Note: the PDK is modified. The flow below ran on ASAP7 with modified .lib files, in which the cells' delays, pin capacitances and power were randomly rescaled. The results are therefore not those of the original ASAP7. The other PDK files (.lef, .gds, wire RC) are unchanged.

===== src/rtl/pe_cluster_sched.sv =====
// pe_cluster_sched: loads a weight then an activation stream into a PE cluster, starts it,
// and drains the captured column psums; load and compute waits are guarded by a watchdog.
module pe_cluster_sched #(
    parameter int DATA_WIDTH = 16,
    parameter int X_dim      = 3,
    parameter int W_COUNT    = 9,
    parameter int A_COUNT    = 25,
    parameter int TIMEOUT    = 1023
) (
    input  logic                        clk,
    input  logic                        reset,
    input  logic                        cfg_start,
    output logic                        busy,
    input  logic [DATA_WIDTH-1:0]       in_data,
    input  logic                        in_valid,
    output logic                        in_ready,
    output logic [DATA_WIDTH-1:0]       filt_out,
    output logic [DATA_WIDTH-1:0]       act_out,
    output logic                        load_en_wght,
    output logic                        load_en_act,
    output logic                        start,
    input  logic                        cl_load_done,
    input  logic                        cl_compute_done,
    input  logic [X_dim*DATA_WIDTH-1:0] cl_pe_out,
    output logic [DATA_WIDTH-1:0]       res_data,
    output logic                        res_valid,
    input  logic                        res_ready,
    output logic                        res_last,
    output logic                        done,
    output logic                        error
);
    localparam int MAXC = W_COUNT > A_COUNT ? W_COUNT : A_COUNT;
    localparam int CW   = $clog2(MAXC + 1);
    localparam int TW   = $clog2(TIMEOUT + 1);
    localparam int IW   = X_dim > 1 ? $clog2(X_dim) : 1;

    typedef enum logic [3:0] {IDLE, LOAD_W, LOAD_A, WAIT_LOAD, START, WAIT_COMP, DRAIN, DONE, ERR} state_t;

    state_t                state, nxt;
    logic [CW-1:0]         cnt;
    logic [TW-1:0]         wd;
    logic [IW-1:0]         idx;
    logic [DATA_WIDTH-1:0] bank [X_dim];
    logic                  err_q;
    logic                  beat, wd_exp, last_w, last_a, last_col;

    assign beat     = in_valid & in_ready;
    assign wd_exp   = wd == TW'(TIMEOUT - 1);
    assign last_w   = cnt == CW'(W_COUNT - 1);
    assign last_a   = cnt == CW'(A_COUNT - 1);
    assign last_col = idx == IW'(X_dim - 1);
    assign error    = err_q;

    always_ff @(posedge clk or negedge reset)
        if (!reset) state <= IDLE;
        else        state <= nxt;

    // a done level seen on the timeout cycle wins over the watchdog
    always_comb begin
        nxt = state;
        case (state)
            IDLE:      nxt = cfg_start ? LOAD_W : IDLE;
            LOAD_W:    nxt = beat && last_w ? LOAD_A : LOAD_W;
            LOAD_A:    nxt = beat && last_a ? WAIT_LOAD : LOAD_A;
            WAIT_LOAD: nxt = cl_load_done ? START : wd_exp ? ERR : WAIT_LOAD;
            START:     nxt = WAIT_COMP;
            WAIT_COMP: nxt = cl_compute_done ? DRAIN : wd_exp ? ERR : WAIT_COMP;
            DRAIN:     nxt = res_ready && last_col ? DONE : DRAIN;
            default:   nxt = IDLE;
        endcase
    end

    always_comb begin
        busy      = state != IDLE;
        in_ready  = state == LOAD_W || state == LOAD_A;
        start     = state == START;
        res_valid = state == DRAIN;
        res_data  = res_valid ? bank[idx] : '0;
        res_last  = res_valid && last_col;
        done      = state == DONE || state == ERR;
    end

    always_ff @(posedge clk or negedge reset) begin
        if (!reset) begin
            cnt          <= '0;
            wd           <= '0;
            idx          <= '0;
            err_q        <= 1'b0;
            filt_out     <= '0;
            act_out      <= '0;
            load_en_wght <= 1'b0;
            load_en_act  <= 1'b0;
            for (int i = 0; i < X_dim; i++) bank[i] <= '0;
        end else begin
            load_en_wght <= state == LOAD_W && beat;
            load_en_act  <= state == LOAD_A && beat;
            if (state == LOAD_W && beat) filt_out <= in_data;
            if (state == LOAD_A && beat) act_out <= in_data;
            cnt <= nxt != state ? '0 : cnt + CW'(beat);
            wd  <= nxt != state || !(state == WAIT_LOAD || state == WAIT_COMP) ? '0 : wd + 1'b1;
            idx <= state != DRAIN ? '0 : res_ready ? idx + 1'b1 : idx;
            if (state == IDLE && cfg_start) err_q <= 1'b0;
            else if (nxt == ERR)            err_q <= 1'b1;
            if (state == WAIT_COMP && cl_compute_done)
                for (int i = 0; i < X_dim; i++) bank[i] <= cl_pe_out[i*DATA_WIDTH +: DATA_WIDTH];
        end
    end
endmodule


===== config.mk =====
export PLATFORM = asap7
export DESIGN_NAME = pe_cluster_sched
export DESIGN_NICKNAME = d
export VERILOG_FILES = /design/src/rtl/pe_cluster_sched.sv
export SDC_FILE = /design/constraint.sdc
export NUM_CORES = 1
export LEC_CHECK = 0
export BUFFER_PORTS_ARGS = -buffer_cell BUFx2_ASAP7_75t_R
export CAP_MARGIN = 20
export CORE_MARGIN = 0.75
export CORE_UTILIZATION = 50
export CORNER = TC
export DETAILED_ROUTE_END_ITERATION = 8
export PLACE_DENSITY = 0.84
export SYNTH_ARGS = -nofsm -noshare
export SYNTH_HDL_FRONTEND = slang
export SYNTH_SLANG_ARGS = --single-unit
export TC_NLDM_LIB_FILES = /design/modified/asap7sc7p5t_AO_RVT_TT_nldm_211120.lib /design/modified/asap7sc7p5t_INVBUF_RVT_TT_nldm_220122.lib /design/modified/asap7sc7p5t_OA_RVT_TT_nldm_211120.lib /design/modified/asap7sc7p5t_SIMPLE_RVT_TT_nldm_211120.lib /design/modified/asap7sc7p5t_SEQ_RVT_TT_nldm_220123.lib
export TNS_END_PERCENT = 20

===== constraint.sdc =====
# times in ps, capacitances in fF
create_clock -name clk -period 450 [get_ports clk]
set_input_delay 22.5 -clock clk [delete_from_list [all_inputs] [get_ports clk]]
set_output_delay 22.5 -clock clk [all_outputs]
set_load 5 [all_outputs]

===== asap7_excerpts/config.mk =====
# From asap7/config.mk (excerpt)
# A value set with ?= is a default, which the design's own settings replace.
export DONT_USE_CELLS          = *x1p*_ASAP7* *xp*_ASAP7*
export DONT_USE_CELLS          += SDF* ICG*
export MIN_ROUTING_LAYER       ?= M2
export MIN_CLK_ROUTING_LAYER   ?= M4
export MAX_ROUTING_LAYER       ?= M7

===== asap7_excerpts/tech.lef =====
# From asap7/lef/asap7_tech_1x_201209.lef (excerpt)
LAYER M2
  TYPE ROUTING ;
  DIRECTION HORIZONTAL ;
  WIDTH 0.018 ;
  PITCH 0.045 0.036 ;
END M2
LAYER M3
  TYPE ROUTING ;
  DIRECTION VERTICAL ;
  PITCH 0.036 ;
  WIDTH 0.018 ;
END M3
LAYER M4
  TYPE ROUTING ;
  DIRECTION HORIZONTAL ;
  PITCH 0.048 ;
  WIDTH 0.024 ;
END M4
LAYER M5
  TYPE ROUTING ;
  DIRECTION VERTICAL ;
  PITCH 0.048 ;
  WIDTH 0.024 ;
END M5
LAYER M6
  TYPE ROUTING ;
  DIRECTION HORIZONTAL ;
  PITCH 0.064 ;
  WIDTH 0.032 ;
END M6
LAYER M7
  TYPE ROUTING ;
  DIRECTION VERTICAL ;
  PITCH 0.064 ;
  WIDTH 0.032 ;
  TYPE ROUTING ;
  DIRECTION VERTICAL ;
END M7
# From asap7/lef/asap7sc7p5t_28_R_1x_220121a.lef (excerpt)
SITE asap7sc7p5t
  CLASS CORE ;
  SIZE 0.054 BY 0.270 ;
END asap7sc7p5t

===== asap7_excerpts/setRC.tcl =====
# From asap7/setRC.tcl (excerpt)
# kohm/um and fF/um, for estimates until the routed wires are extracted.
set_layer_rc -layer M2 -resistance 4.62311E-02 -capacitance 1.84542E-01
set_layer_rc -layer M3 -resistance 3.63251E-02 -capacitance 1.53955E-01
set_layer_rc -layer M4 -resistance 2.03083E-02 -capacitance 1.89434E-01
set_layer_rc -layer M5 -resistance 1.93005E-02 -capacitance 1.71593E-01
set_layer_rc -layer M6 -resistance 1.18619E-02 -capacitance 1.76146E-01
set_layer_rc -layer M7 -resistance 1.25311E-02 -capacitance 1.47030E-01
set_wire_rc -signal -resistance 3.23151E-02 -capacitance 1.73323E-01
set_wire_rc -clock -resistance 5.13971E-02 -capacitance 1.44549E-01

===== asap7_excerpts/modified/cells.lib =====
/* Modified .lib (not the original ASAP7 values) */
/* An excerpt, not the whole library; the values are the modified ones that the flow read. It holds,
   for a selection of cell families, the type with the most instances after synthesis (run 1). Some
   cells of the worst setup path after synthesis (run 1) are included. Delay tables are given for
   some arcs of that path, cut to the rows and columns near its slews and loads. Further tables are
   examples, with their first few index points only. All files have the units and conditions of the
   first. Other cells, attributes and tables are omitted. */
/* /design/modified/asap7sc7p5t_AO_RVT_TT_nldm_211120.lib (modified) */
library (asap7sc7p5t_AO_RVT_TT_nldm_211120) {
  delay_model : table_lookup;
  capacitive_load_unit (1,ff);
  leakage_power_unit : "1pW";
  time_unit : "1ps";
  voltage_unit : "1V";
  nom_voltage : 0.7;
  lu_table_template (delay_template_7x7_x1) {
    variable_1 : input_net_transition;
    variable_2 : total_output_net_capacitance;
  }
  power_lut_template (power_template_7x7_x1) {
    variable_1 : input_transition_time;
    variable_2 : total_output_net_capacitance;
  }
  cell (AO21x1_ASAP7_75t_R) {
    area : 0.08748;
    leakage_power () {
      value : 58.2398;
    }
    pin (Y) {
      direction : output;
      function : "(A1 * A2) + (B)";
      max_capacitance : 46.08;
      timing () {
        related_pin : "A1";
        timing_sense : positive_unate;
        timing_type : combinational;
        cell_rise (delay_template_7x7_x1) {
          index_1 ("5, 10, 20");
          index_2 ("0.72, 1.44");
          values ( \
            "19.6893, 23.5539", \
            "20.9976, 24.8603", \
            "23.4008, 27.2676" \
          );
        }
      }
      internal_power () {
        related_pin : "B";
        when : "(!A1 * !A2)";
        rise_power (power_template_7x7_x1) {
          index_1 ("5, 10");
          index_2 ("0.72, 1.44, 2.88");
          values ( \
            "0.113201, 0.117741, 0.121458", \
            "0.108541, 0.112825, 0.116679" \
          );
        }
      }
    }
    pin (A1) {
      direction : input;
      capacitance : 0.834037;
    }
    pin (A2) {
      direction : input;
      capacitance : 0.85503;
    }
    pin (B) {
      direction : input;
      capacitance : 0.856106;
    }
  }
}
/* /design/modified/asap7sc7p5t_INVBUF_RVT_TT_nldm_220122.lib (modified) */
library (asap7sc7p5t_INVBUF_RVT_TT_nldm_211120) {
  lu_table_template (delay_template_7x7_x1) {
    variable_1 : input_net_transition;
    variable_2 : total_output_net_capacitance;
  }
  cell (BUFx2_ASAP7_75t_R) {
    area : 0.0729;
    leakage_power () {
      value : 64.1202;
    }
    pin (Y) {
      direction : output;
      function : "A";
      max_capacitance : 92.16;
      timing () {
        related_pin : "A";
        timing_sense : positive_unate;
        timing_type : combinational;
        cell_rise (delay_template_7x7_x1) {
          index_1 ("5, 10, 20");
          index_2 ("1.44, 2.88");
          values ( \
            "15.0824, 18.0353", \
            "16.6656, 19.5565", \
            "19.5428, 22.4532" \
          );
        }
      }
    }
    pin (A) {
      direction : input;
      capacitance : 0.544965;
    }
  }
  cell (INVx1_ASAP7_75t_R) {
    area : 0.04374;
    leakage_power () {
      value : 43.9966;
    }
    pin (Y) {
      direction : output;
      function : "!A";
      max_capacitance : 46.08;
      timing () {
        related_pin : "A";
        timing_sense : negative_unate;
        timing_type : combinational;
        cell_rise (delay_template_7x7_x1) {
          index_1 ("5, 10");
          index_2 ("0.72, 1.44");
          values ( \
            "5.87108, 8.36506", \
            "7.39446, 9.87351" \
          );
        }
      }
    }
    pin (A) {
      direction : input;
      capacitance : 0.681921;
    }
  }
}
/* /design/modified/asap7sc7p5t_OA_RVT_TT_nldm_211120.lib (modified) */
library (asap7sc7p5t_OA_RVT_TT_nldm_211120) {
  lu_table_template (delay_template_7x7_x1) {
    variable_1 : input_net_transition;
    variable_2 : total_output_net_capacitance;
  }
  cell (OA21x2_ASAP7_75t_R) {
    area : 0.10206;
    leakage_power () {
      value : 140.479;
    }
    pin (Y) {
      direction : output;
      function : "(A1 * B) + (A2 * B)";
      max_capacitance : 92.16;
      timing () {
        related_pin : "A1";
        timing_sense : positive_unate;
        timing_type : combinational;
        cell_rise (delay_template_7x7_x1) {
          index_1 ("5, 10");
          index_2 ("1.44, 2.88, 5.76");
          values ( \
            "31.1317, 36.5748, 46.0222", \
            "33.3764, 38.8158, 48.2516" \
          );
        }
      }
    }
    pin (A1) {
      direction : input;
      capacitance : 0.610152;
    }
    pin (A2) {
      direction : input;
      capacitance : 0.64338;
    }
    pin (B) {
      direction : input;
      capacitance : 0.629919;
    }
  }
}
/* /design/modified/asap7sc7p5t_SIMPLE_RVT_TT_nldm_211120.lib (modified) */
library (asap7sc7p5t_SIMPLE_RVT_TT_nldm_211120) {
  lu_table_template (delay_template_7x7_x1) {
    variable_1 : input_net_transition;
    variable_2 : total_output_net_capacitance;
  }
  power_lut_template (power_template_7x7_x1) {
    variable_1 : input_transition_time;
    variable_2 : total_output_net_capacitance;
  }
  cell (AND2x2_ASAP7_75t_R) {
    area : 0.08748;
    leakage_power () {
      value : 95.863;
    }
    pin (Y) {
      direction : output;
      function : "(A * B)";
      max_capacitance : 92.16;
    }
    pin (A) {
      direction : input;
      capacitance : 0.647657;
    }
    pin (B) {
      direction : input;
      capacitance : 0.705271;
    }
  }
  cell (AND4x2_ASAP7_75t_R) {
    area : 0.11664;
    pin (Y) {
      direction : output;
      function : "(A * B * C * D)";
      max_capacitance : 92.16;
      timing () {
        related_pin : "D";
        timing_sense : positive_unate;
        timing_type : combinational;
        cell_fall (delay_template_7x7_x1) {
          index_1 ("40, 80");
          index_2 ("1.44, 2.88, 5.76");
          values ( \
            "48.2949, 53.127, 61.5576", \
            "62.8429, 68.0078, 76.6128" \
          );
        }
      }
    }
    pin (A) {
      direction : input;
      capacitance : 0.796097;
    }
    pin (B) {
      direction : input;
      capacitance : 0.738548;
    }
    pin (C) {
      direction : input;
      capacitance : 0.735235;
    }
    pin (D) {
      direction : input;
      capacitance : 0.758193;
    }
  }
  cell (NAND2x1_ASAP7_75t_R) {
    area : 0.08748;
    leakage_power () {
      value : 65.6896;
    }
    pin (Y) {
      direction : output;
      function : "(!A) + (!B)";
      max_capacitance : 46.08;
      timing () {
        related_pin : "B";
        timing_sense : negative_unate;
        timing_type : combinational;
        cell_rise (delay_template_7x7_x1) {
          index_1 ("20, 40, 80");
          index_2 ("1.44, 2.88");
          values ( \
            "14.5985, 19.7068", \
            "19.5857, 26.001", \
            "26.706, 35.3968" \
          );
        }
      }
    }
    pin (A) {
      direction : input;
      capacitance : 1.20802;
    }
    pin (B) {
      direction : input;
      capacitance : 1.2082;
    }
  }
  cell (NOR2x1_ASAP7_75t_R) {
    area : 0.08748;
    leakage_power () {
      value : 68.1121;
    }
    pin (Y) {
      direction : output;
      function : "(!A * !B)";
      max_capacitance : 46.08;
      internal_power () {
        related_pin : "B";
        rise_power (power_template_7x7_x1) {
          index_1 ("5, 10, 20");
          index_2 ("0.72, 1.44, 2.88");
          values ( \
            "0.182465, 0.186041, 0.18861", \
            "0.17668, 0.182182, 0.183709", \
            "0.172708, 0.17564, 0.178898" \
          );
        }
      }
    }
    pin (A) {
      direction : input;
      capacitance : 1.11151;
    }
    pin (B) {
      direction : input;
      capacitance : 1.12907;
    }
  }
  cell (NOR3x2_ASAP7_75t_R) {
    area : 0.2916;
    pin (Y) {
      direction : output;
      function : "(!A * !B * !C)";
      max_capacitance : 92.16;
      timing () {
        related_pin : "C";
        timing_sense : negative_unate;
        timing_type : combinational;
        cell_fall (delay_template_7x7_x1) {
          index_1 ("10, 20, 40, 80");
          index_2 ("1.44, 2.88, 5.76");
          values ( \
            "19.3838, 23.1398, 30.4172", \
            "24.3327, 28.1195, 35.1783", \
            "32.8145, 37.4067, 45.5228", \
            "44.5881, 50.8012, 61.4623" \
          );
        }
      }
    }
    pin (A) {
      direction : input;
      capacitance : 2.95576;
    }
    pin (B) {
      direction : input;
      capacitance : 2.8906;
    }
    pin (C) {
      direction : input;
      capacitance : 2.66653;
    }
  }
  cell (OR2x2_ASAP7_75t_R) {
    area : 0.08748;
    leakage_power () {
      value : 67.5837;
    }
    pin (Y) {
      direction : output;
      function : "(A) + (B)";
      max_capacitance : 92.16;
    }
    pin (A) {
      direction : input;
      capacitance : 0.679001;
    }
    pin (B) {
      direction : input;
      capacitance : 0.697824;
    }
  }
  cell (OR4x1_ASAP7_75t_R) {
    area : 0.10206;
    pin (Y) {
      direction : output;
      function : "(A) + (B) + (C) + (D)";
      max_capacitance : 46.08;
      timing () {
        related_pin : "C";
        timing_sense : positive_unate;
        timing_type : combinational;
        cell_fall (delay_template_7x7_x1) {
          index_1 ("40, 80");
          index_2 ("2.88, 5.76");
          values ( \
            "82.4716, 99.4472", \
            "92.3914, 109.769" \
          );
        }
      }
    }
    pin (A) {
      direction : input;
      capacitance : 0.798875;
    }
    pin (B) {
      direction : input;
      capacitance : 0.739486;
    }
    pin (C) {
      direction : input;
      capacitance : 0.734021;
    }
    pin (D) {
      direction : input;
      capacitance : 0.760091;
    }
  }
  cell (OR4x2_ASAP7_75t_R) {
    area : 0.11664;
    pin (Y) {
      direction : output;
      function : "(A) + (B) + (C) + (D)";
      max_capacitance : 92.16;
      timing () {
        related_pin : "C";
        timing_sense : positive_unate;
        timing_type : combinational;
        cell_fall (delay_template_7x7_x1) {
          index_1 ("40, 80");
          index_2 ("2.88, 5.76, 11.52");
          values ( \
            "86.8545, 98.2559, 116.749", \
            "97.7877, 109.432, 128.067" \
          );
        }
      }
    }
    pin (A) {
      direction : input;
      capacitance : 0.796298;
    }
    pin (B) {
      direction : input;
      capacitance : 0.739113;
    }
    pin (C) {
      direction : input;
      capacitance : 0.734754;
    }
    pin (D) {
      direction : input;
      capacitance : 0.758089;
    }
  }
  cell (OR5x1_ASAP7_75t_R) {
    area : 0.11664;
    pin (Y) {
      direction : output;
      function : "(A) + (B) + (C) + (D) + (E)";
      max_capacitance : 46.08;
      timing () {
        related_pin : "E";
        timing_sense : positive_unate;
        timing_type : combinational;
        cell_fall (delay_template_7x7_x1) {
          index_1 ("40, 80");
          index_2 ("2.88, 5.76");
          values ( \
            "97.7204, 115.981", \
            "105.471, 123.9" \
          );
        }
      }
    }
    pin (A) {
      direction : input;
      capacitance : 0.692326;
    }
    pin (B) {
      direction : input;
      capacitance : 0.629354;
    }
    pin (C) {
      direction : input;
      capacitance : 0.627128;
    }
    pin (D) {
      direction : input;
      capacitance : 0.627972;
    }
    pin (E) {
      direction : input;
      capacitance : 0.677965;
    }
  }
  cell (TIEHIx1_ASAP7_75t_R) {
    area : 0.04374;
    leakage_power () {
      value : 0.850528;
    }
    pin (H) {
      direction : output;
      function : "1";
    }
  }
  cell (XNOR2x2_ASAP7_75t_R) {
    area : 0.16038;
    leakage_power () {
      value : 156.114;
    }
    pin (Y) {
      direction : output;
      function : "(A * B) + (!A * !B)";
      max_capacitance : 92.16;
      timing () {
        related_pin : "A";
        timing_sense : positive_unate;
        timing_type : combinational;
        when : "B";
        cell_rise (delay_template_7x7_x1) {
          index_1 ("5, 10, 20");
          index_2 ("1.44, 2.88, 5.76");
          values ( \
            "24.3551, 28.4654, 35.524", \
            "25.6392, 29.7489, 36.809", \
            "28.1395, 32.2357, 39.2694" \
          );
        }
      }
    }
    pin (A) {
      direction : input;
      capacitance : 1.02129;
    }
    pin (B) {
      direction : input;
      capacitance : 0.987365;
    }
  }
}
/* /design/modified/asap7sc7p5t_SEQ_RVT_TT_nldm_220123.lib (modified) */
library (asap7sc7p5t_SEQ_RVT_TT_nldm_220123) {
  lu_table_template (delay_template_7x7) {
    variable_1 : input_net_transition;
    variable_2 : total_output_net_capacitance;
  }
  power_lut_template (passive_power_template_7x1) {
    variable_1 : input_transition_time;
  }
  cell (DFFASRHQNx1_ASAP7_75t_R) {
    area : 0.37908;
    leakage_power () {
      value : 216.416;
    }
    pin (QN) {
      direction : output;
      function : "IQN";
      max_capacitance : 46.08;
      timing () {
        related_pin : "CLK";
        timing_sense : non_unate;
        timing_type : rising_edge;
        cell_fall (delay_template_7x7) {
          index_1 ("5, 10");
          index_2 ("1.44, 2.88, 5.76");
          values ( \
            "66.8529, 77.2985, 92.7421", \
            "68.8366, 79.2872, 94.7307" \
          );
        }
      }
    }
    pin (CLK) {
      direction : input;
      capacitance : 0.680462;
      internal_power () {
        when : "(!D * !RESETN * !SETN * !QN)";
        rise_power (passive_power_template_7x1) {
          index_1 ("5, 10");
          values ( \
            "0.312406, 0.309006" \
          );
        }
      }
    }
    pin (D) {
      direction : input;
      capacitance : 0.825668;
    }
    pin (RESETN) {
      direction : input;
      capacitance : 1.08749;
    }
    pin (SETN) {
      direction : input;
      capacitance : 1.58679;
    }
    ff (IQN,IQNN) {
      clear : "!SETN";
      clocked_on : "CLK";
      next_state : "!D";
      preset : "!RESETN";
    }
  }
}

# results with the modified .lib
# Word-level counts from Yosys, hierarchy flattened
# Cells that the tools add are included.
[classes] n_addsub=3 n_lt_le_gt_ge=1 eq_ne=15 muxes=19 n_bitwise=2 reduce_logical=17
[op_table] cell="$mux W16" count=3
[op_table] cell="$bmux W16 S2" count=1
[op_table] cell="$pmux W4 S7" count=1
[op_table] cell="$eq A4 B3 Y1 const B" count=4
[op_table] cell="$mux W4" count=4
[op_table] cell="$add A10 B1 Y10 const B" count=1
[op_table] cell="$eq A10 B10 Y1 const B" count=1
[op_table] cell="$mux W10" count=1
[op_table] cell="$eq A4 B2 Y1 const B" count=2
[op_table] cell="$eq A4 B4 Y1 const B" count=2
[op_table] cell="$logic_and A1 B1 Y1" count=8
[op_table] cell="$mux W2" count=3
[op_table] cell="$add A5 B1 Y5" count=1
[op_table] cell="$eq A5 B4 Y1 const B" count=1
[op_table] cell="$eq A5 B5 Y1 const B" count=1
[op_table] cell="$mux W1" count=5
[op_table] cell="$mux W5" count=1
[op_table] cell="$eq A4 B1 Y1 const B" count=1
[op_table] cell="$logic_not A4 Y1" count=1
[op_table] cell="$logic_or A1 B1 Y1" count=4
[op_table] cell="$ne A4 B3 Y1 const B" count=1
[op_table] cell="$ne A4 B4 Y1" count=1
[op_table] cell="$reduce_bool A2 Y1" count=2
[op_table] cell="$reduce_bool A4 Y1" count=1
[op_table] cell="other kinds (6)" count=6
[word_totals] register_bits=104 input_bits=71 output_inout_bits=57

# Longest topological paths before layout
# Gate-level depths: netlist (run 1).
[depth] word_depth=9 mapped_depth=8

# Worst setup path before layout (run 1)
# Ideal clock, no wire load.
[synth_timing] kind="reg-to-reg" from="register wd[1]" to="register cnt[3]" arrival_time_ps=470.6 setup_slack_ps=-30.3 stages_incl_launch_ff=7 n_path_buf=0 synth_period_minus_slack_ps=480.3 path_cell_list="DFFASRHQNx1 > OR5x1 > OR4x2 > OR4x1 > NAND2x1 > NOR3x2 > AND4x2"
[synth_via] elab_chain_len=6 elab_cells_between_ends=8 classes_between="eq/ne (2); mux (6)"
[synth_lines] item="from (decl)" line="41" text="logic [TW-1:0] wd;"
[synth_lines] item="from (signal assigned)" line="100" text="wd <= nxt != state || !(state == WAIT_LOAD || state == WAIT_COMP) ? '0 : wd + 1'b1;"
[synth_lines] item="$eq A10 B10 Y1 *" line="48" text="assign wd_exp = wd == TW'(TIMEOUT - 1);"
[synth_lines] item="$mux W4 (on tied branches) (2 in series)" line="67, 65"
[synth_lines] item="$pmux W4 S7 *" line="61" text="case (state)"
[synth_lines] item="$ne A4 B4 Y1 *" line="99" text="cnt <= nxt != state ? '0 : cnt + CW'(beat);"
[synth_lines] item="$mux W5 *" line="99"
[synth_lines] item="to (signal assigned)" line="99"
[synth_lines] item="to (decl)" line="40" text="logic [CW-1:0] cnt;"
# Every way passes the cells marked *; elsewhere a longest branch is shown, timed or not.
# A chain may end at the register's enable or synchronous reset.

# Final worst setup path (run 1)
[layout_timing] from="register state[1]" to="register bank[16] (netlist bit)"
[layout_via] elab_chain_len=2
[layout_lines] item="from (decl)" line="39" text="state_t state, nxt;"
[layout_lines] item="from (signal assigned)" line="56" text="else state <= nxt;"
[layout_lines] item="$eq A4 B3 Y1" line="104" text="if (state == WAIT_COMP && cl_compute_done)"
[layout_lines] item="$logic_and A1 B1 Y1" line="104"
[layout_lines] item="to (decl)" line="43" text="logic [DATA_WIDTH-1:0] bank [X_dim];"
# Every way passes these cells.

# Use of the excerpt's cells after synthesis (run 1)
[synth_cell_usage] lib_cell="DFFASRHQNx1" count=104 total_area_um2=39.424
[synth_cell_usage] lib_cell="NOR2x1" count=84 total_area_um2=7.348
[synth_cell_usage] lib_cell="AO21x1" count=80 total_area_um2=6.998
[synth_cell_usage] lib_cell="INVx1" count=69 total_area_um2=3.018
[synth_cell_usage] lib_cell="BUFx2" count=31 total_area_um2=2.260
[synth_cell_usage] lib_cell="NAND2x1" count=27 total_area_um2=2.362
[synth_cell_usage] lib_cell="OA21x2" count=22 total_area_um2=2.245
[synth_cell_usage] lib_cell="AND2x2" count=20 total_area_um2=1.750
[synth_cell_usage] lib_cell="OR2x2" count=6 total_area_um2=0.525
[synth_cell_usage] lib_cell="XNOR2x2" count=5 total_area_um2=0.802
[synth_cell_usage] lib_cell="OR5x1" count=3 total_area_um2=0.350
[synth_cell_usage] lib_cell="OR4x1" count=2 total_area_um2=0.204
[synth_cell_usage] lib_cell="NOR3x2" count=1 total_area_um2=0.292
[synth_cell_usage] lib_cell="AND4x2" count=1 total_area_um2=0.117
[synth_cell_usage] lib_cell="OR4x2" count=1 total_area_um2=0.117
[synth_cell_usage] lib_cell="TIEHIx1" count=1 total_area_um2=0.044
[synth_cell_usage] lib_cell="other types (12)" count=62 total_area_um2=6.590
[synth_cell_usage] lib_cell="all cells" count=519 total_area_um2=74.445

# Slew, load and delay along the worst setup path after synthesis (run 1)
# Ideal clock, no wire load.
[synth_path_start] kind="reg-to-reg" launch_clock_arrival_ps=0.0
[synth_arcs] lib_cell="DFFASRHQNx1" pins="CLK to QN" edge_in_out="rise to fall" in_slew_ps=0.0 output_load_fF=3.48 arc_delay_ps=78.5 out_arrival_ps=78.5
[synth_arcs] lib_cell="OR5x1" pins="E to Y" edge_in_out="fall to fall" in_slew_ps=48.3 output_load_fF=2.91 arc_delay_ps=99.5 out_arrival_ps=178.1
[synth_arcs] lib_cell="OR4x2" pins="C to Y" edge_in_out="fall to fall" in_slew_ps=49.1 output_load_fF=5.01 arc_delay_ps=97.8 out_arrival_ps=275.9
[synth_arcs] lib_cell="OR4x1" pins="C to Y" edge_in_out="fall to fall" in_slew_ps=46.5 output_load_fF=3.35 arc_delay_ps=86.9 out_arrival_ps=362.8
[synth_arcs] lib_cell="NAND2x1" pins="B to Y" edge_in_out="fall to rise" in_slew_ps=49.4 output_load_fF=2.54 arc_delay_ps=26.6 out_arrival_ps=389.3
[synth_arcs] lib_cell="NOR3x2" pins="C to Y" edge_in_out="rise to fall" in_slew_ps=30.4 output_load_fF=3.63 arc_delay_ps=34.9 out_arrival_ps=424.3
[synth_arcs] lib_cell="AND4x2" pins="D to Y" edge_in_out="fall to fall" in_slew_ps=40.3 output_load_fF=0.82 arc_delay_ps=46.3 out_arrival_ps=470.6
[synth_path_end] arrival_time_ps=470.6 required_ps=440.2 setup_slack_ps=-30.3

# results with the modified .lib
==> metrics.md, run 1 <==
| Metric | Value |
|---|---|
| Cell area after synthesis | approximately 74 um^2 |
| Most used DFF post-synth | DFFASRHQNx1_ASAP7_75t_R |
| Most frequent cells in the layout | BUFx2_ASAP7_75t_R, DFFASRHQNx1_ASAP7_75t_R, TIEHIx1_ASAP7_75t_R |
| Flops & latches, synth | between 100 and 150 |
| Path category of the worst min-delay check | primary input to async pin |
| Overall Power | 1.39 mW |
| Power per standard cell area | roughly 14000 nW/um^2 |
| Pin count of the biggest net entering global routing | between 70 and 80 |
| Count of vias placed by the detailed router | just under 6000 |
| Area growth from synthesis to layout | 35.1% |
| Transition time at the pin with the least slew margin | around 320 ps |
| Chip Height | 13.7 um |
| Per-instance average area after synthesis | roughly 0.14 um^2 |
| Violations in the final reports | negative setup slack |
| Setup slack of the most critical reg-to-reg path | -23 ps |
| TritonCTS clock tree | done |
| Buffers added on ports | approximately 130 |
| Final design utilization | 69.7% |
| Clock Sink Count | around 100 |
| Critical Path Max Stage Delay | roughly 94 ps |
| Crit-path max FO | 76 |
| Core Rows | 44 |
| Worst relative slew slack | 0.792% |
| Sequential share of the synthesized area | between 50% and 60% |
| H-tree lvl count | 3 |
| Number of global-route vias before repair | approximately 5700 |
| Post-Layout Cell Count | 948 |
| Data arrival, critical path | just over 500 ps |
| Library cell contributing the largest single delay on the critical path | DFFASRHQNx1_ASAP7_75t_R |
| Final weighted congestion of routability-driven global placement | approximately 0.56 |
| Synthesis warning total | 1 |
| Classification of the worst setup path | flip-flop to flip-flop |
| Core footprint | ~140 um^2 |
| Crit end category | flip-flop |
| Start of the worst register-to-register path | state[1] |
| Worst clock skew | between 5 and 6 ps |
| Via density per instance | ~6.3 |
| Fraction of layout cells with a size suffix above 1 | 40.2% |
| Setup violation total in the final timing report | 10 |
| Die ar. | about 190 um^2 |
| Mapped Cells | roughly 520 |
| Cells traversed along the worst timing path | BUFx3 -> AND5x1 -> BUFx6f -> AND2x2 -> AO21x1 |
| Number of buffers added by the clock tree synthesis step | 9 |
| Number of design rule violations left after detail routing | 0 |
| Crit share post-route | 105% |
| Commonest non-fill, non-tap cell in the layout | BUFx2_ASAP7_75t_R |
| Aggregate routed wire length | 1610 um |
| Required @ worst endpoint | 491 ps |
| Count of TritonRoute iterations in the first routing pass | 4 |
| Reg2reg path depth | 5 |
| Clock Pin Slew Worst Setup and Hold Paths | 34 ps |
| Bufs and invs on worst path | 2 |
| Result of the run | finished with violations |
| Sequential cell area | around 39 um^2 |
| Multi-input combinational cell area | 29.8 um^2 |
| First-iteration detailed-routing DRC count | 121 |
| Die X | approximately 14 um |
| Number of unique standard cell types used by synthesis | 28 |
| Total congestion overflow | 0 |
| Proportion of synthesized flip-flops having asynchronous set or reset | 100% |
| Ports placed on the boundary | 128 |
| Final worst slack | -22.6 ps |
| Achievable clock frequency | 2.12 GHz |
| Antenna Cells | 0 |
| Kind of start point of the critical path | flip-flop |
| Clock Path Buffers | 2 |
| Slew Viols, Final | 0 |
| Initial core utilization | around half |
| ANT nets after route | 0 |
| RSZ-0062 raised after global routing | true |
| Worst-skew pair later-pin latency | between 60 and 70 ps |
| Final Critical Period | ~470 ps |
| Routed wire length per instance | about 1.7 um |
| Post-DP HPWL | between 1000 and 1500 um |
| Number of maximum-capacitance violations | 0 |
| Placed Cells | 828 |
| Worst R2R End | bank[16] |
| First-pass GRT wire length | between 2000 and 3000 um |
| Fill cell total of the finished layout | roughly 680 |
| Final-report hold violation count | 0 |
| Clock tree root driver cell | BUFx4_ASAP7_75t_R |
| Post-placement setup slack | around 10 ps |
| VDD IR max | approximately 3.7 mV |
| Overall fraction of global-route tracks in use | 10.7% |
| Reported leakage power | 43.4 nW |
| Largest delay share family, worst path | simple AND/OR/NAND/NOR gates |
| Final nets | 926 |
## Yosys cell counts, types with 5 or more instances
| cell | count | area (um^2) |
|---|---|---|
| AO21x1_ASAP7_75t_R | 80 | 7.00 |
| OR2x2_ASAP7_75t_R | 6 | 0.525 |
| NOR2x1_ASAP7_75t_R | 84 | 7.35 |
| OA21x2_ASAP7_75t_R | 22 | 2.25 |
| AND2x2_ASAP7_75t_R | 20 | 1.75 |
| OR3x1_ASAP7_75t_R | 6 | 0.525 |
| XNOR2x2_ASAP7_75t_R | 5 | 0.802 |
| OA211x2_ASAP7_75t_R | 17 | 1.98 |
| BUFx2_ASAP7_75t_R | 31 | 2.26 |
| AND4x1_ASAP7_75t_R | 6 | 0.612 |
| DFFASRHQNx1_ASAP7_75t_R | 104 | 39.4 |
| INVx1_ASAP7_75t_R | 69 | 3.02 |
| AND3x1_ASAP7_75t_R | 18 | 1.57 |
| NAND2x1_ASAP7_75t_R | 27 | 2.36 |
## tightest hold or removal path, stage by stage
cell               delay, ps
BUFx2_ASAP7_75t_R         11
BUFx2_ASAP7_75t_R         13
BUFx4_ASAP7_75t_R         66
## per-stage QoR
step                setup TNS, ps  hold slack (ps)  instance area, um^2
finish                       -164             2.27                  101
global route                -38.4            0.436                  101
CTS                             0            0.814                  100
detailed placement              0             37.8                 90.6
global placement                0             38.0                 90.6
floorplan                   -90.4            -1.84                 79.0
## cells by family (layout without fill, tap and decap cells)
logic type / Yosys count / count (layout) / share of synthesized area, %
flops: 104 / 104 / 53.0
buf+inv: 100 / 338 / 7.09
other cells: 1 / 104 / 0.0588
compound gates: 126 / 126 / 16.3
simple gates: 181 / 181 / 22.1
xor+xnor: 7 / 7 / 1.51
## how the worst max path moves through the flow
| stage | startpoint | end | depth (start not counted) |
|---|---|---|---|
| 5_1_grt | state[1] | bank[16] | 5 |
| 3_5_place_dp | wd[5] | cnt[3] | 7 |
| 6_report | state[1] | bank[16] | 5 |
| 3_3_place_gp | wd[5] | cnt[3] | 7 |
| 2_1_floorplan | wd[2] | cnt[3] | 6 |
| 4_1_cts | wd[5] | cnt[3] | 7 |
## routing by layer
layer | part of all wire [%] | wire length [um] | GRT usage, %
M2 | 35 | 563 | 23.7
M7 | 0 | 0 | 0
M5 | 2.6 | 42 | 2.43
M3 | 50 | 808 | 21.6
M6 | 0 | 0 | 0
M4 | 12 | 195 | 4.37
## what timing repair did
action,CTS,global route
hold buffers,99,3
resized for setup,0,1
setup buffers,0,2
endpoints found under the setup margin,0,8
hold endpoints to repair,104,5
## flip-flops by register name, indices dropped and copies added, names as in the netlist
name and count:
wd 10, cnt 5, error 1, filt_out 16, state 4, load_en_wght 1, load_en_act 1, bank 48
idx 2, act_out 16
## power breakdown
part           total (mW)  leakage, nW  internal [mW]  switching, mW
clock               0.163         1.19         0.0388          0.124
combinational       0.652         29.2          0.282          0.370
sequential          0.571         13.1          0.478         0.0929
total                1.39         43.4          0.799          0.587
## layout make-up
type | count | area share, %
clock buffer | 9 | 0.914
clock inverter | 7 | 1.31
inverter | 69 | 3.00
multi-input combinational | 314 | 29.6
sequential | 104 | 39.2
tap | 88 | 2.55
tie | 104 | 4.52
timing repair buffer | 253 | 18.9
Note: power is estimated with default switching activity, not from simulation.
==> inputs of run 2 (changes only) <==
--- a/config.mk
+++ b/config.mk
@@ -5,6 +5,7 @@
 export SDC_FILE = /design/constraint.sdc
 export NUM_CORES = 1
 export LEC_CHECK = 0
+export ABC_AREA = 1
 export BUFFER_PORTS_ARGS = -buffer_cell BUFx2_ASAP7_75t_R
 export CAP_MARGIN = 20
 export CORE_MARGIN = 0.75
# results with the modified .lib
==> metrics.md, run 2 <==
| Metric | Value |
|---|---|
| ANT nets after route | 0 (unchanged) |
| Final-report hold violation count | 0 (unchanged) |
| Total Negative Setup Slacks | 0 ps (+164 ps) |
| Data arrival, critical path | 434 ps (-80 ps) |
| Clock Pin Slew Worst Setup and Hold Paths | 36 ps (about the same) |
| Register share of total power | 40.2% (-1.0 points) |
| Crit share post-route | 87.2% (-18 points) |
| Commonest non-fill, non-tap cell in the layout | BUFx2_ASAP7_75t_R |
| Worst-skew pair later-pin latency | 62 ps (about the same) |
| Setup violation total in the final timing report | 0 (-10) |
| Synth top area cells | DFFASRHQNx1_ASAP7_75t_R, NAND2x1_ASAP7_75t_R, OA21x2_ASAP7_75t_R |
| Power Internal | 0.770 mW (-3.6%) |
| Sequential cell area | 39.4 um^2 (unchanged) |
| Ports placed on the boundary | 128 (unchanged) |
| Antenna Cells | 0 (unchanged) |
| H-tree lvl count | 3 (unchanged) |
| Sequential share of the synthesized area | 50.0% (-3.0 points) |
| Largest delay share family, worst path | flip-flops |
| Overall Power | 1.35 mW (-2.5%) |
| Count of TritonRoute iterations in the first routing pass | 4 (unchanged) |
| Aggregate routed wire length | 1670 um (+3.7%) |
| Area leader, netlist | DFFASRHQNx1_ASAP7_75t_R |
| Initial core utilization | 50.7% (-0.90 points) |
| Multi-input combinational cell area | 31.7 um^2 (+6.5%) |
| Combinational share of power | 47.6% (+0.6 points) |
| Worst clock skew | 5.32 ps (-0.397 ps) |
| Routed wire length per instance | 1.68 um (-1.2%) |
| Max reg flops | 48 (unchanged) |
| Net switching share of the total power | 43.1% (+0.70 points) |
| Core Rows | 46 (+4.5%) |
| Synth cell count leaders | INVx1_ASAP7_75t_R, DFFASRHQNx1_ASAP7_75t_R, NAND2x1_ASAP7_75t_R |
| Cells traversed along the worst timing path | INVx4 -> NAND2x2 -> NOR2x1 -> NAND2x1 -> BUFx6f -> OA21x2 |
| Slew Viols, Final | 0 (unchanged) |
| Reported leakage power | 48.3 nW (+11%) |
| Library cell contributing the largest single delay on the critical path | DFFASRHQNx1_ASAP7_75t_R |
| Area growth from synthesis to layout | 32.1% |
| Most instantiated library cell after synthesis | INVx1_ASAP7_75t_R |
| Critical Path Max Stage Delay | 119 ps (+25 ps) |
| Final nets | 969 (+4.6%) |
| Synthesis warning total | 1 (unchanged) |
| Biggest registers after layout | bank (48), act_out (16), filt_out (16) |
| Required @ worst endpoint | 491 ps (about the same) |
| Proportion of synthesized flip-flops having asynchronous set or reset | 100% (unchanged) |
| Total congestion overflow | 0 (unchanged) |
| Clock tree root driver cell | BUFx4_ASAP7_75t_R |
| Final weighted congestion of routability-driven global placement | 0.580 (+4.2%) |
| Path category of the worst min-delay check | primary input to flip-flop |
| Count of vias placed by the detailed router | 6051 (+1.6%) |
| Count of instances resized after the clock tree is built | 0 (unchanged) |
| Die ar. | 198 um^2 (+5.2%) |
| Number of design rule violations left after detail routing | 0 (unchanged) |
| Crit-path max FO | 31 (-59%) |
| RSZ-0062 raised after global routing | false |
| Mapped Cells | 566 (+9.1%) |
| Bufs and invs on worst path | 2 (unchanged) |
| Via density per instance | 6.08 (-3.2%) |
| TritonCTS clock tree | done |
| Number of global-route vias before repair | 5719 (+0.088%) |
| Worst relative slew slack | 36.0% (+35 points) |
| Flops & latches, synth | 104 (unchanged) |
| Clock Sink Count | 104 (unchanged) |
| Per-instance average area after synthesis | 0.139 um^2 (-2.9%) |
| Classification of the worst setup path | flip-flop to flip-flop |
| Overall fraction of global-route tracks in use | 10.7% (+0.052 points) |
| Kind of start point of the critical path | flip-flop |
| Achievable clock frequency | 2.55 GHz (+20%) |
| Buffers added on ports | 127 (unchanged) |
| Power share of the clock group | 12.2% (+0.4 points) |
| VDD IR max | 3.47 mV (-6.9%) |
| Most frequent cells in the layout | BUFx2_ASAP7_75t_R, INVx1_ASAP7_75t_R, DFFASRHQNx1_ASAP7_75t_R, TIEHIx1_ASAP7_75t_R, NAND2x1_ASAP7_75t_R |
| Core footprint | 156 um^2 (+7.8%) |
| First-pass GRT wire length | 2670 um (+0.79%) |
| Largest reg by FF count | bank |
| Net Switching | 0.582 mW (-0.84%) |
| Clock Path Buffers | 2 (unchanged) |
| Number of buffers added by the clock tree synthesis step | 9 (unchanged) |
| Cell area after synthesis | 78.8 um^2 (+5.9%) |
| Power per standard cell area | 13000 nW/um^2 (-5.9%) |
| Pin count of the biggest net entering global routing | 48 (-38%) |
| Number of maximum-capacitance violations | 0 (unchanged) |
| Chip Height | 14.1 um (+2.6%) |
| Final Critical Period | 392 ps (-80.4 ps) |
| Post-DP HPWL | 1140 um (+3.4%) |
| Die X | 14.1 um (+2.6%) |
| Fill cell total of the finished layout | 729 (+6.9%) |
| Top cell type's share of synthesized area | 50.0% (-3.0 points) |
| Most used DFF post-synth | DFFASRHQNx1_ASAP7_75t_R |
| Result of the run | finished, final reports clean |
| Crit end category | flip-flop |
| First-iteration detailed-routing DRC count | 119 (-1.7%) |
| Transition time at the pin with the least slew margin | 205 ps (-113 ps) |
| Number of unique standard cell types used by synthesis | 29 (+3.6%) |
| Fraction of layout cells with a size suffix above 1 | 42.7% (+2.5 points) |
## run 2: tightest hold or removal path: stages
cell,delay (ps)
BUFx2_ASAP7_75t_R,14
AND2x2_ASAP7_75t_R,30
AO21x1_ASAP7_75t_R,23
## run 2: path summary, 6_finish.rpt
kind                       slack, ps        start          end  cells after the start
setup / recovery                  58     state[0]     bank[44]                      6
min in group asynchronous         11        reset     bank[22]                      4
hold / removal                     5  in_data[12]  act_out[12]                      3
setup reg to reg                  58     state[0]     bank[44]                      6
max in group asynchronous        325        reset     bank[45]                      5
hold reg to reg                   79  act_out[14]  act_out[14]                      2
## run 2: stage by stage
stage          worst slack, ps  utilization (%)  cell area (um^2)  instances  hold WS [ps]
5_1_grt                   47.2             67.0               104        995         0.769
3_5_place_dp              67.3             60.8              94.7        876          50.0
3_3_place_gp              70.3             60.8              94.7        876          50.1
2_1_floorplan              113                -              83.4        669         -1.84
4_1_cts                   59.9             66.7               104        989        0.0301
6_report                  57.7             67.0               104        995          4.53
## run 2: cells by family (layout without fill, tap and decap cells)
kind of cell	count (synthesis)	in the layout	synth area share (%)
simple gates	174	174	22.8
buf+inv	152	386	9.76
compound gates	130	130	16.4
flops	104	104	50.0
xor+xnor	5	5	1.02
other cells	1	104	0.0555
## run 2: area by class of cell
class / count / area share [%]
Clock buffer: 9 / 0.882
Clock inverter: 7 / 1.06
Inverter: 130 / 5.75
Multi-Input combinational cell: 309 / 30.4
Sequential cell: 104 / 37.8
Tap cell: 92 / 2.57
Tie cell: 104 / 4.37
Timing Repair Buffer: 240 / 17.1
## run 2: power groups by stage
stage                     sequential, mW  combinational (mW)  clock [mW]
final                              0.544               0.643       0.165
after global routing               0.549               0.669       0.175
after CTS                          0.543               0.640       0.167
after detailed placement           0.552               0.627           0
after global placement             0.551               0.621           0
after floorplan                    0.544               0.532           0
## run 2: repair_timing
| item | 4_1_cts | 5_1_grt |
|---|---|---|
| setup buffers | 0 | 0 |
| hold endpoints to repair | 107 | 8 |
| hold buffers | 97 | 6 |
## run 2: metal layers
| metal | wire, um | vias up | global-route usage [%] |
|---|---|---|---|
| M1 | - | 2296 | - |
| M6 | 0 | 0 | 0 |
| M4 | 191 | 108 | 2.64 |
| M2 | 559 | 3201 | 23.8 |
| M7 | 0 | - | 0 |
| M3 | 831 | 446 | 22.1 |
| M5 | 85 | 0 | 4.02 |
==> inputs of run 3 (changes only) <==
--- a/config.mk
+++ b/config.mk
@@ -5,14 +5,13 @@
 export SDC_FILE = /design/constraint.sdc
 export NUM_CORES = 1
 export LEC_CHECK = 0
-export ABC_AREA = 1
 export BUFFER_PORTS_ARGS = -buffer_cell BUFx2_ASAP7_75t_R
 export CAP_MARGIN = 20
 export CORE_MARGIN = 0.75
 export CORE_UTILIZATION = 50
 export CORNER = TC
 export DETAILED_ROUTE_END_ITERATION = 8
-export PLACE_DENSITY = 0.84
+export PLACE_DENSITY_LB_ADDON = 0.2
 export SYNTH_ARGS = -nofsm -noshare
 export SYNTH_HDL_FRONTEND = slang
 export SYNTH_SLANG_ARGS = --single-unit
# results with the modified .lib
==> metrics.md, run 3 (same netlist as run 1, synthesis figures left out) <==
| Metric | Value |
|---|---|
| Crit end category | flip-flop |
| Area growth from synthesis to layout | 36.1% |
| Data arrival, critical path | 480 ps (+47 ps) |
| Largest delay share family, worst path | simple AND/OR/NAND/NOR gates |
| Reported leakage power | 43.8 nW (-9.3%) |
| Total Negative Setup Slacks | 0 ps (unchanged) |
| Count of vias placed by the detailed router | 5943 (-1.8%) |
| Ports placed on the boundary | 128 (unchanged) |
| Cells traversed along the worst timing path | OR5x1 -> OR4x2 -> AND4x1 -> NOR2x1 -> XNOR2x2 -> AND4x2 |
| Clock Path Buffers | 2 (unchanged) |
| H-tree lvl count | 3 (unchanged) |
| Buffers added on ports | 127 (unchanged) |
| Core footprint | 144 um^2 (-7.2%) |
| First-pass GRT wire length | 2630 um (-1.6%) |
| First-iteration detailed-routing DRC count | 130 (+9.2%) |
| Final-report hold violation count | 0 (unchanged) |
| Result of the run | finished, final reports clean |
| Library cell contributing the largest single delay on the critical path | OR5x1_ASAP7_75t_R |
| Number of design rule violations left after detail routing | 0 (unchanged) |
| Max reg flops | 48 (unchanged) |
| Bufs and invs on worst path | 0 (-2) |
| Reg2reg path depth | 6 (unchanged) |
| Classification of the worst setup path | flip-flop to flip-flop |
| Initial core utilization | 51.6% (+0.90 points) |
| VDD IR max | 4.26 mV (+23%) |
| Critical Path Max Stage Delay | 85 ps (-34 ps) |
| Antenna Cells | 0 (unchanged) |
| Count of TritonRoute iterations in the first routing pass | 4 (unchanged) |
| Slew Viols, Final | 0 (unchanged) |
| Aggregate routed wire length | 1600 um (-4.0%) |
| Clock Sink Count | 104 (unchanged) |
| Die X | 13.7 um (-2.5%) |
| Path category of the worst min-delay check | primary input to flip-flop |
| Final Critical Period | 439 ps (+47.0 ps) |
| Setup violation total in the final timing report | 0 (unchanged) |
| Post-DP HPWL | 1080 um (-4.6%) |
| Commonest non-fill, non-tap cell in the layout | BUFx2_ASAP7_75t_R |
| Routed wire length per instance | 1.67 um (-0.41%) |
| Core Rows | 44 (-4.3%) |
| Via density per instance | 6.20 (+1.9%) |
| Start of the worst register-to-register path | wd[2] |
| Die ar. | 188 um^2 (-5.0%) |
| Number of global-route vias before repair | 5706 (-0.23%) |
| Count of instances resized after the clock tree is built | 0 (unchanged) |
| Start point of the worst hold path | cfg_start |
| Final weighted congestion of routability-driven global placement | 0.566 (-2.3%) |
| Final nets | 937 (-3.3%) |
| RSZ-0062 raised after global routing | true |
| Largest reg by FF count | bank |
| Worst R2R End | cnt[3] |
| Fraction of layout cells with a size suffix above 1 | 41.1% (-1.6 points) |
| Final Hold Slack | 1.76 ps (-2.77 ps) |
| Pin count of the biggest net entering global routing | 77 (+60%) |
| Worst relative slew slack | 43.5% (+7.4 points) |
| Biggest registers after layout | bank (48), act_out (16), filt_out (16) |
| Fill cell total of the finished layout | 752 (+3.2%) |
| Setup slack of the most critical reg-to-reg path | 11 ps (-47 ps) |
| Transition time at the pin with the least slew margin | 181 ps (-23.8 ps) |
| Number of maximum-capacitance violations | 0 (unchanged) |
| ANT nets after route | 0 (unchanged) |
| End point of the worst hold path | error |
| Depth of the worst hold-timing path | 5 (+2) |
| Most frequent cells in the layout | BUFx2_ASAP7_75t_R, DFFASRHQNx1_ASAP7_75t_R, TIEHIx1_ASAP7_75t_R |
| Power per standard cell area | 13700 nW/um^2 (+5.6%) |
| Worst-skew pair later-pin latency | 65 ps (+2 ps) |
| Clock tree root driver cell | BUFx4_ASAP7_75t_R |
| Number of buffers added by the clock tree synthesis step | 9 (unchanged) |
| Overall fraction of global-route tracks in use | 10.6% (-0.11 points) |
| TritonCTS clock tree | done |
| Chip Height | 13.7 um (-2.5%) |
| Total congestion overflow | 0 (unchanged) |
| Required @ worst endpoint | 491 ps (about the same) |
| Crit share post-route | 97.6% (+10 points) |
| Kind of start point of the critical path | flip-flop |
| Crit-path max FO | 5 (-84%) |
| Clock Pin Slew Worst Setup and Hold Paths | 36 ps (about the same) |
| Achievable clock frequency | 2.28 GHz (-11%) |
| Worst clock skew | 7.02 ps (+1.70 ps) |
## run 3: how the worst max path moves through the flow
stage | start | to | slack (ps) | depth (start not counted)
2_1_floorplan | wd[2] | cnt[3] | -19 | 6
3_3_place_gp | wd[5] | cnt[3] | 16 | 6
3_5_place_dp | state[3] | cnt[4] | 13 | 6
4_1_cts | wd[5] | cnt[3] | 11 | 6
5_1_grt | wd[2] | cnt[3] | -3 | 6
6_report | wd[2] | cnt[3] | 11 | 6
## run 3: layout make-up
cell class / instances / area [um^2] / area share [%]
Inverter: 69 / 3.02 / 2.98
Timing Repair Buffer: 264 / 19.7 / 19.5
Tie cell: 104 / 4.55 / 4.49
Sequential cell: 104 / 39.4 / 38.9
Multi-Input combinational cell: 314 / 29.7 / 29.3
Tap cell: 88 / 2.57 / 2.53
Clock buffer: 9 / 0.919 / 0.906
Clock inverter: 7 / 1.41 / 1.40
## run 3: timing repair
item | 4_1_cts | 5_1_grt
hold buffers | 104 | 9
setup endpoints to repair | 0 | 2
setup buffers | 0 | 3
endpoints found under the hold margin | 122 | 9
## run 3: power by group
group	switching (mW)	internal, mW	leakage (nW)
sequential	0.0891	0.478	13.1
clock	0.132	0.0413	1.38
combinational	0.369	0.280	29.4
## run 3: routing by layer
metal  GRT usage (%)  wire length [um]  vias up  share of wire [%]
M4              4.18               168       71                 10
M1                 -                 -     2264                  -
M6                 0                 0        0                  0
M2              22.9               580     3224                 36
M3              21.7               800      384                 50
M5              3.04                52        0                3.2
M7                 0                 0        -                  0
## run 3: stage by stage
| step | cells | setup slack [ps] | power, mW | utilization [%] | area (um^2) |
|---|---|---|---|---|---|
| 5_1_grt | 959 | -2.51 | 1.43 | 70.2 | 101 |
| 4_1_cts | 947 | 10.9 | 1.39 | 69.6 | 100 |
| 3_3_place_gp | 827 | 16.3 | 1.20 | 62.7 | 90.5 |
| 6_report | 959 | 10.7 | 1.39 | 70.2 | 101 |
| 2_1_floorplan | 622 | -19.2 | 1.10 | - | 79.0 |
| 3_5_place_dp | 827 | 13.5 | 1.21 | 62.7 | 90.5 |
## run 3: worst reg2reg max path: cells and delay by family (launching register included)
| family | cells | stage delay (ps) |
|---|---|---|
| AND/OR/NAND/NOR | 5 | 298 |
| XOR/XNOR | 1 | 41 |
| flip-flops | 1 | 79 |
